[src/rtl/alu_nibble_sequencer_if.sv]
// Request/response bundle between the instruction datapath (master) and the
// nibble sequencer (slave); operand and result width is 4*NIBBLES bits.
interface alu_nibble_sequencer_if #(
    parameter int NIBBLES = 4
);
    localparam int W = 4 * NIBBLES;

    logic         req_valid;
    logic         req_ready;
    logic [3:0]   req_op;
    logic [W-1:0] req_a;
    logic [W-1:0] req_b;
    logic         req_cin;
    logic         resp_valid;
    logic         resp_ready;
    logic [W-1:0] resp_result;
    logic         resp_carry;
    logic         resp_zero;
    logic         resp_lt;

    modport master (
        output req_valid, req_op, req_a, req_b, req_cin, resp_ready,
        input  req_ready, resp_valid, resp_result, resp_carry, resp_zero, resp_lt
    );

    modport slave (
        input  req_valid, req_op, req_a, req_b, req_cin, resp_ready,
        output req_ready, resp_valid, resp_result, resp_carry, resp_zero, resp_lt
    );
endinterface

[src/rtl/alu_nibble_sequencer.sv]
// Runs a wide operation through a 4-bit ALU one nibble per cycle, LSB first,
// chaining carry/borrow and assembling the result and flags.
module alu_nibble_sequencer #(
    parameter int NIBBLES = 4
) (
    input  logic                 clk,
    input  logic                 rst_n,
    alu_nibble_sequencer_if.slave bus,
    output logic [3:0]           alu_a,
    output logic [3:0]           alu_b,
    output logic [3:0]           alu_mode,
    output logic                 alu_carry_f,
    output logic                 alu_borrow_f,
    input  logic [3:0]           alu_c,
    input  logic [3:0]           alu_flags
);
    localparam int W  = 4 * NIBBLES;
    localparam int KW = $clog2(NIBBLES);
    localparam logic [KW-1:0] K_LAST = KW'(NIBBLES - 1);

    typedef enum logic [1:0] {S_IDLE, S_RUN, S_DONE} state_t;
    typedef enum logic [3:0] {
        OP_ADD = 4'h0, OP_ADC = 4'h1, OP_SUB = 4'h2, OP_SBB = 4'h3,
        OP_SHL = 4'h4, OP_SHR = 4'h5
    } op_t;

    state_t       state, state_next;
    logic [KW-1:0] k;
    logic [3:0]   op_reg;
    logic [W-1:0] a_reg, b_reg, acc;
    logic         cin_reg, carry_reg, borrow_reg, lt_reg;

    logic [W-1:0] result_r;
    logic         carry_r, zero_r, lt_r;

    logic         is_add, is_sub;
    logic [W-1:0] a_sh, b_sh, shl_sh, acc_next;
    logic [3:0]   res_nib;
    logic         lt_next, final_carry;

    // The zero flag is recomputed from the assembled word, so the ALU's own is unused.
    logic unused_zero_flag;
    assign unused_zero_flag = alu_flags[2];

    function automatic logic [3:0] mode_of(input logic [3:0] op);
        if (op == OP_ADD || op == OP_ADC)      return 4'b0001;
        else if (op == OP_SUB || op == OP_SBB) return 4'b0011;
        else if (op >= 4'h4 && op <= 4'hB)     return op;
        else                                   return 4'b1111;
    endfunction

    always_comb begin
        // NOTE: every output of this block gets a default first, so no path infers a latch.
        state_next   = state;
        alu_a        = 4'h0;
        alu_b        = 4'h0;
        alu_mode     = 4'b1111;
        alu_carry_f  = 1'b0;
        alu_borrow_f = 1'b0;

        is_add = (op_reg == OP_ADD) || (op_reg == OP_ADC);
        is_sub = (op_reg == OP_SUB) || (op_reg == OP_SBB);

        // Shifting by 4k brings nibble k to the bottom without a variable part-select.
        a_sh   = a_reg >> {k, 2'b00};
        b_sh   = b_reg >> {k, 2'b00};
        shl_sh = (a_reg << 1) >> {k, 2'b00};

        if (state == S_RUN) begin
            alu_a        = a_sh[3:0];
            alu_b        = b_sh[3:0];
            alu_mode     = mode_of(op_reg);
            alu_carry_f  = is_add && ((k == '0) ? (op_reg == OP_ADC && cin_reg) : carry_reg);
            alu_borrow_f = is_sub && ((k == '0) ? (op_reg == OP_SBB && cin_reg) : borrow_reg);
        end

        // Shifts need the bit that crosses in from the neighbouring nibble.
        res_nib = alu_c;
        if (op_reg == OP_SHL)      res_nib = alu_c | {3'b000, shl_sh[0]};
        else if (op_reg == OP_SHR) res_nib = alu_c | {a_sh[4], 3'b000};

        acc_next = acc | (W'(res_nib) << {k, 2'b00});
        lt_next  = (a_sh[3:0] != b_sh[3:0]) ? alu_flags[3] : lt_reg;

        if (is_add)                final_carry = alu_flags[0];
        else if (is_sub)           final_carry = alu_flags[1];
        else if (op_reg == OP_SHL) final_carry = a_reg[W-1];
        else if (op_reg == OP_SHR) final_carry = a_reg[0];
        else                       final_carry = 1'b0;

        case (state)
            S_IDLE:  if (bus.req_valid) state_next = S_RUN;
            S_RUN:   if (k == K_LAST) state_next = S_DONE;
            S_DONE:  if (bus.resp_ready) state_next = S_IDLE;
            default: state_next = S_IDLE;
        endcase
    end

    always_ff @(posedge clk or negedge rst_n) begin
        if (!rst_n) begin
            state      <= S_IDLE;
            k          <= '0;
            op_reg     <= 4'h0;
            a_reg      <= '0;
            b_reg      <= '0;
            acc        <= '0;
            cin_reg    <= 1'b0;
            carry_reg  <= 1'b0;
            borrow_reg <= 1'b0;
            lt_reg     <= 1'b0;
            result_r   <= '0;
            carry_r    <= 1'b0;
            zero_r     <= 1'b0;
            lt_r       <= 1'b0;
        end else begin
            // NOTE: non-blocking assignments so every register samples pre-edge values.
            state <= state_next;
            case (state)
                S_IDLE: begin
                    if (bus.req_valid) begin
                        op_reg     <= bus.req_op;
                        a_reg      <= bus.req_a;
                        b_reg      <= bus.req_b;
                        cin_reg    <= bus.req_cin;
                        k          <= '0;
                        acc        <= '0;
                        carry_reg  <= 1'b0;
                        borrow_reg <= 1'b0;
                        lt_reg     <= 1'b0;
                    end
                end
                S_RUN: begin
                    k      <= k + 1'b1;
                    acc    <= acc_next;
                    lt_reg <= lt_next;
                    if (is_add) carry_reg  <= alu_flags[0];
                    if (is_sub) borrow_reg <= alu_flags[1];
                    // Response registers move only here, so they hold steady through DONE.
                    if (k == K_LAST) begin
                        result_r <= acc_next;
                        zero_r   <= (acc_next == '0);
                        carry_r  <= final_carry;
                        lt_r     <= lt_next;
                    end
                end
                default: ;
            endcase
        end
    end

    assign bus.req_ready   = (state == S_IDLE);
    assign bus.resp_valid  = (state == S_DONE);
    assign bus.resp_result = result_r;
    assign bus.resp_carry  = carry_r;
    assign bus.resp_zero   = zero_r;
    assign bus.resp_lt     = lt_r;
endmodule

[src/flat_wrapper.sv]
// flat-port wrapper written by rule: the top's interface ports become plain ports
module alu_nibble_sequencer_flat 
#(
    parameter int NIBBLES = 4
)
  (clk, rst_n, alu_a, alu_b, alu_mode, alu_carry_f, alu_borrow_f, alu_c, alu_flags, bus_req_valid, bus_req_op, bus_req_a, bus_req_b, bus_req_cin, bus_resp_ready, bus_req_ready, bus_resp_valid, bus_resp_result, bus_resp_carry, bus_resp_zero, bus_resp_lt);
  alu_nibble_sequencer_if #(.NIBBLES(NIBBLES)) bus_i ();
  input  logic clk;
  input  logic rst_n;
  output logic [3:0] alu_a;
  output logic [3:0] alu_b;
  output logic [3:0] alu_mode;
  output logic alu_carry_f;
  output logic alu_borrow_f;
  input  logic [3:0] alu_c;
  input  logic [3:0] alu_flags;
  input wire logic [$bits(bus_i.req_valid)-1:0] bus_req_valid;
  input wire logic [$bits(bus_i.req_op)-1:0] bus_req_op;
  input wire logic [$bits(bus_i.req_a)-1:0] bus_req_a;
  input wire logic [$bits(bus_i.req_b)-1:0] bus_req_b;
  input wire logic [$bits(bus_i.req_cin)-1:0] bus_req_cin;
  input wire logic [$bits(bus_i.resp_ready)-1:0] bus_resp_ready;
  output wire logic [$bits(bus_i.req_ready)-1:0] bus_req_ready;
  output wire logic [$bits(bus_i.resp_valid)-1:0] bus_resp_valid;
  output wire logic [$bits(bus_i.resp_result)-1:0] bus_resp_result;
  output wire logic [$bits(bus_i.resp_carry)-1:0] bus_resp_carry;
  output wire logic [$bits(bus_i.resp_zero)-1:0] bus_resp_zero;
  output wire logic [$bits(bus_i.resp_lt)-1:0] bus_resp_lt;
  assign bus_i.req_valid = bus_req_valid;
  assign bus_i.req_op = bus_req_op;
  assign bus_i.req_a = bus_req_a;
  assign bus_i.req_b = bus_req_b;
  assign bus_i.req_cin = bus_req_cin;
  assign bus_i.resp_ready = bus_resp_ready;
  assign bus_req_ready = bus_i.req_ready;
  assign bus_resp_valid = bus_i.resp_valid;
  assign bus_resp_result = bus_i.resp_result;
  assign bus_resp_carry = bus_i.resp_carry;
  assign bus_resp_zero = bus_i.resp_zero;
  assign bus_resp_lt = bus_i.resp_lt;
  alu_nibble_sequencer #(.NIBBLES(NIBBLES)) u_core (.clk(clk), .rst_n(rst_n), .bus(bus_i), .alu_a(alu_a), .alu_b(alu_b), .alu_mode(alu_mode), .alu_carry_f(alu_carry_f), .alu_borrow_f(alu_borrow_f), .alu_c(alu_c), .alu_flags(alu_flags));
endmodule
[config.mk]
export PLATFORM = asap7
export DESIGN_NAME = alu_nibble_sequencer_flat
export DESIGN_NICKNAME = d
export VERILOG_FILES = /design/src/rtl/alu_nibble_sequencer_if.sv /design/src/rtl/alu_nibble_sequencer.sv /design/src/flat_wrapper.sv
export SDC_FILE = /design/constraint.sdc
export NUM_CORES = 1
export LEC_CHECK = 0
export BUFFER_PORTS_ARGS = -buffer_cell BUFx2_ASAP7_75t_R
export CORE_ASPECT_RATIO = 0.5
export CORE_MARGIN = 1.2
export CORE_UTILIZATION = 60
export CORNER = TC
export DETAILED_ROUTE_END_ITERATION = 12
export GPL_TIMING_DRIVEN = 0
export PLACE_DENSITY = 0.86
export SYNTH_ARGS = -nofsm -noshare
export SYNTH_HDL_FRONTEND = slang
export SYNTH_SLANG_ARGS = --single-unit
[constraint.sdc]
# times in ps, capacitances in fF
create_clock -name clk -period 506 [get_ports clk]
set_clock_uncertainty 5 [all_clocks]
set_input_delay 25.3 -clock clk [delete_from_list [all_inputs] [get_ports clk]]
set_output_delay 25.3 -clock clk [all_outputs]
set_load 2 [all_outputs]
# Word level (Yosys, flattened, before mapping)
# Cells that the tools add are included.
# Widths: inputs -> output; s select.
# op_classes
bitwise_logic	3
n_addsub	1
n_div	0
shifts	4
n_eq_ne	14
muxes	31
mul	0
n_reduce_logical	18
magnitude_cmp	2
# op_table
op	n
$mux 4	8
$pmux 16 s2	1
$logic_not 16->1	1
$mux 16	1
$or 16x16->16	1
$shl 4x4->16	1
$shr 16x4->1	1
$shr 16x4->4	1
$shr 16x4->5	1
$mux 1	12
$reduce_and 3->1	3
$eq 4x2->1 const B	2
$eq 4x3->1 const B	2
$mux 2	4
$ne 2x2->1 const B	3
$pmux 1 s2	3
$pmux 2 s3	1
$reduce_and 2->1	3
$logic_and 1x1->1	5
$eq 2x2->1 const B	2
$eq 4x1->1 const B	1
$ge 4x3->1 const B	1
$le 4x4->1 const B	1
$logic_not 2->1	2
10 further kinds	12
# totals
mem_bits_rw	0
n_memories	0
word_cells	87
latchBits	0
rom_bits	0
register_bits	79
input_bits	49
out_inout_bits	35

# Longest topological paths before layout
# logic_depth
depth_word	7
mapped_depth	8
ltp_nobuf	6

# Worst setup path after synthesis
# Ideal clock, no wire load.
# synth_timing
path_kind	register -> register
from	register u_core.k[1]
to	register u_core.lt_reg
t_arrival_ps	265.8
setup_ps	21.6
required_ps	479.4
stages_incl_launch_ff	8
n_path_buf	2
synth_period_minus_slack_ps	292.3
setup_slack_ps	213.7
cell_sequence	DFFASRHQNx1 BUFx6f BUFx6f OA211x2 AO21x1 XOR2x2 AND5x1 AO221x1
# synth_via
elab_chain_cells	4
word_cells_on_any_way	5
classes_between	1 x eq/ne; 2 x shift; 2 x mux
# synth_rtl
element	line_no	source
start: declaration	alu_nibble_sequencer.sv:28	logic [KW-1:0] k;
start signal: assignment	alu_nibble_sequencer.sv:133	k <= k + 1'b1;
$shr 16x4->5 or $shr 16x4->4 (tied branches)	alu_nibble_sequencer.sv:65, alu_nibble_sequencer.sv:66	
$ne 4x4->1 (*)	alu_nibble_sequencer.sv:83	lt_next = (a_sh[3:0] != b_sh[3:0]) ? alu_flags[3] : lt_reg;
$mux 1 (*)	alu_nibble_sequencer.sv:83	
$pmux 1 s2 (*)	alu_nibble_sequencer.sv:118	case (state)
end signal: assignment	alu_nibble_sequencer.sv:135	lt_reg <= lt_next;
end: declaration	alu_nibble_sequencer.sv:31	logic cin_reg, carry_reg, borrow_reg, lt_reg;
# Every way passes the cells marked *; elsewhere a longest branch is shown, timed or not.
# A chain may end at the register's enable or synchronous reset.

# Worst setup path in the final report
# layout_timing
from	register u_core.state[0]
to	output alu_mode[1]
# layout_via
elab_chain_cells	2
# layout_rtl
element	line_no	source
start: declaration	alu_nibble_sequencer.sv:27	state_t state, state_next;
start signal: assignment	alu_nibble_sequencer.sv:117	state <= state_next;
$eq 2x1->1	alu_nibble_sequencer.sv:69	if (state == S_RUN) begin
$mux 4	alu_nibble_sequencer.sv:69	
end: declaration	flat_wrapper.sv:12	output logic [3:0] alu_mode;
# No other way between the ends.

==> run_results.csv <==
group,metric,value,unit
synthesis,synth_compound_area_frac,0.204,
worst_hold_path,min_path_cells,3,
layout,nets,725,
clocking,cts_resized,0,
synthesis,synth_warnings,1,
clocking,cts-root-buf,"BUFx4",
synthesis,syn_avg_cell_area,0.143,µm²
global_routing,use_m4,0.0303,
timing,tns,0,ps
route,ant_nets,0,
floorplan,start_util,0.636,
clocking,postCtsSetupRepairBufs,0,
route,viasPerCell,6.99,
setup_path,r2r_cells,7,
setup_path,crit_path_end_kind,"primary output",
clocking,clkLatencyLatePin,65,ps
placed_design,hpwlAfterDp,1010,µm
synthesis,synthAdderAreaFrac,0,
floorplan,core-area,95.5,µm²
timing,period_share,0.699,
timing,layout_min_cycle_time,354,ps
power_and_ir_drop,powerDensity,14000,nW/µm²
timing,tightest_slew,116,ps
route,dr.pass1.iters,4,
setup_path,path_cells,"INVx1 > AND2x2 > BUFx2 > OA211x2 > INVx1 > BUFx2",
global_routing,grtUsagem2,0.245,
global_routing,grt_max_degree,31,
placed_design,dpl_cell_area,72.2,µm²
setup_path,path_max_fanout,10,
floorplan,die_y,9.51,µm
setup_path,slowest_delay,73,ps
timing,max_slew_margin,0.636,
timing,setup_viol,0,
power_and_ir_drop,ir_drop,0.00393,V
synthesis,synth-seq-area-share,0.493,
layout,fillers,453,
clocking,cts_buffers,9,
route,wl_per_cell,1.99,µm
synthesis,synthArstFlopShare,1.00,
global_routing,busiest_layer,"M3",
global_routing,grt_pass1_wl,2310,µm
global_routing,grt_pass1_vias,4675,
synthesis,synth_comb_area_leader,"compound AO/OA/AOI/OAI gates",
synthesis,ys_seq_elements,79,
synthesis,ys.flop_type,"DFFASRHQNx1",
setup_path,critPathKind,"reg -> out",
clocking,cts_tree,"built",
clocking,clock_sinks,79,
floorplan,die_w,16.6,µm
worst_hold_path,hold_class,"in -> reg",
layout,antenna_cells,0,
clocking,clock_path_buffers,2,
route,drc,0,
global_routing,grt_usage,0.116,
floorplan,fp-row-count,25,
route,drt_iter0_drc,155,
synthesis,synth_cells,424,
global_routing,m3_usage,0.252,
clocking,htreeDepth,3,
floorplan,dieArea,158,µm²
clocking,clkSlewWorstSetupHoldPaths,25,ps
synthesis,syn_area,60.7,µm²
setup_path,crit_required,476,ps
power_and_ir_drop,total_leakage_power,54.9,nW
timing,fmax,2830,MHz
layout,drive_above_1_share,0.432,
flow_run,maxCapViolCount,0,
layout,finish.instance_area,79.6,µm²
status,status,"complete, no violations",
setup_path,crit_arrival,323,ps
synthesis,synthXorXnorAreaFrac,0.0240,
route,totalWireLength,1460,µm
floorplan,ios,84,
placed_design,port_buffers,82,
synthesis,synth-simple-area-share,0.196,
layout,syn_to_final_growth,31.1,%
timing,slew_violations,0,
synthesis,synth.distinct_cells,34,
setup_path,critPathSlowestCell,"DFFASRHQNx1",
setup_path,startpoint_type,"flip-flop",
clocking,hold_buffers,79,
timing,rsz0062_at_grt,"no",
placed_design,gp_congestion,0.560,
global_routing,grt-ovfl-total,0,
timing,hold_viol,0,
route,vias,5111,
[cells in the mapped netlist (5+ instances only)]
cell type | n | area [µm²]
OR3x1 | 12 | 1.05
NAND2x1 | 30 | 2.62
DFFASRHQNx1 | 79 | 29.9
OAI21x1 | 9 | 1.05
INVx1 | 56 | 2.45
AND3x1 | 8 | 0.700
AND4x1 | 5 | 0.510
OA21x2 | 27 | 2.76
AO21x1 | 49 | 4.29
AND2x2 | 30 | 2.62
AO32x1 | 11 | 1.28
NOR2x1 | 32 | 2.80
OA211x2 | 12 | 1.40
OR2x2 | 6 | 0.525
BUFx2 | 19 | 1.39
[critical path, delay by kind of cell, from the launching register on]
kind / cells / cell delay [ps]
compound gates: 1 / 41
buf+inv: 4 / 103
flops: 1 / 73
simple gates: 1 / 42
[cell type report]
| type | count | area (µm²) | share of cell area |
|---|---|---|---|
| buffer | 25 | 2.38 | 0.0299 |
| tie | 79 | 3.46 | 0.0434 |
| tap | 50 | 1.46 | 0.0183 |
| clock buffer | 12 | 1.27 | 0.0159 |
| clock inverter | 4 | 0.350 | 0.00440 |
| multi-input combinational | 261 | 25.7 | 0.323 |
| inverter | 58 | 2.65 | 0.0333 |
| sequential | 79 | 29.9 | 0.376 |
| timing repair buffer | 163 | 12.4 | 0.156 |
[through the flow]
step	instances	setup slack (ps)	total power [mW]	util	hold slack, ps
global placement	634	198	0.975	0.749	44.9
detailed placement	636	193	0.988	0.756	45.0
global route	731	139	1.15	0.833	1.72
floorplan	502	214	0.864	-	-0.863
CTS	731	153	1.11	0.833	2.71
finish	731	152	1.11	0.833	4.22
[logic make-up after synthesis]
group | count (synthesis)
xor gates and xnor gates | 9
DFF | 79
and+or+nand+nor | 132
other | 1
AOI/OAI and AO/OA | 120
buffers and inverters | 83
[where the power goes]
group | total (mW) | switching [mW] | internal (mW)
Combinational | 0.637 | 0.318 | 0.320
Sequential | 0.363 | 0.0592 | 0.303
Clock | 0.114 | 0.0657 | 0.0480
Total | 1.11 | 0.443 | 0.671
[placed cells by master, fill, tap and decap left out, types with 5 or more instances in the layout]
| master | n |
|---|---|
| OA21x2 | 27 |
| NOR2x1 | 32 |
| AND4x1 | 5 |
| OR3x1 | 12 |
| TIEHIx1 | 79 |
| AO21x1 | 49 |
| OA211x2 | 12 |
| DFFASRHQNx1 | 79 |
| BUFx2 | 182 |
| AND3x1 | 8 |
| AND2x2 | 30 |
| BUFx4 | 9 |
| NAND2x1 | 30 |
| AO32x1 | 11 |
| OR2x2 | 6 |
| OAI21x1 | 9 |
| INVx1 | 56 |
[per-layer routing]
metal | wire, µm | part of all wire | vias to the layer above
M7 | 0 | 0 | -
M6 | 0 | 0 | 0
M5 | 67 | 0.046 | 0
M4 | 203 | 0.14 | 74
M3 | 736 | 0.51 | 500
M2 | 448 | 0.31 | 2712
M1 | - | - | 1825
[path summary, 6_finish.rpt]
path	start	endpoint	slack, ps
max	u_core.state[0]$_DFFE_PN0P_	alu_mode[1]	152
min	alu_c[1]	u_core.acc[5]$_DFFE_PN0P_	4
max reg2reg	u_core.k[1]$_DFFE_PN0P_	u_core.bus.resp_result[11]$_DFFE_PN0P_	183
min reg2reg	u_core.bus.resp_result[15]$_DFFE_PN0P_	u_core.bus.resp_result[15]$_DFFE_PN0P_	53
max in group asynchronous	rst_n	u_core.b_reg[15]$_DFFE_PN0P_	420
min in group asynchronous	rst_n	u_core.a_reg[14]$_DFFE_PN0P_	14
(Power assumes the default switching activity.)
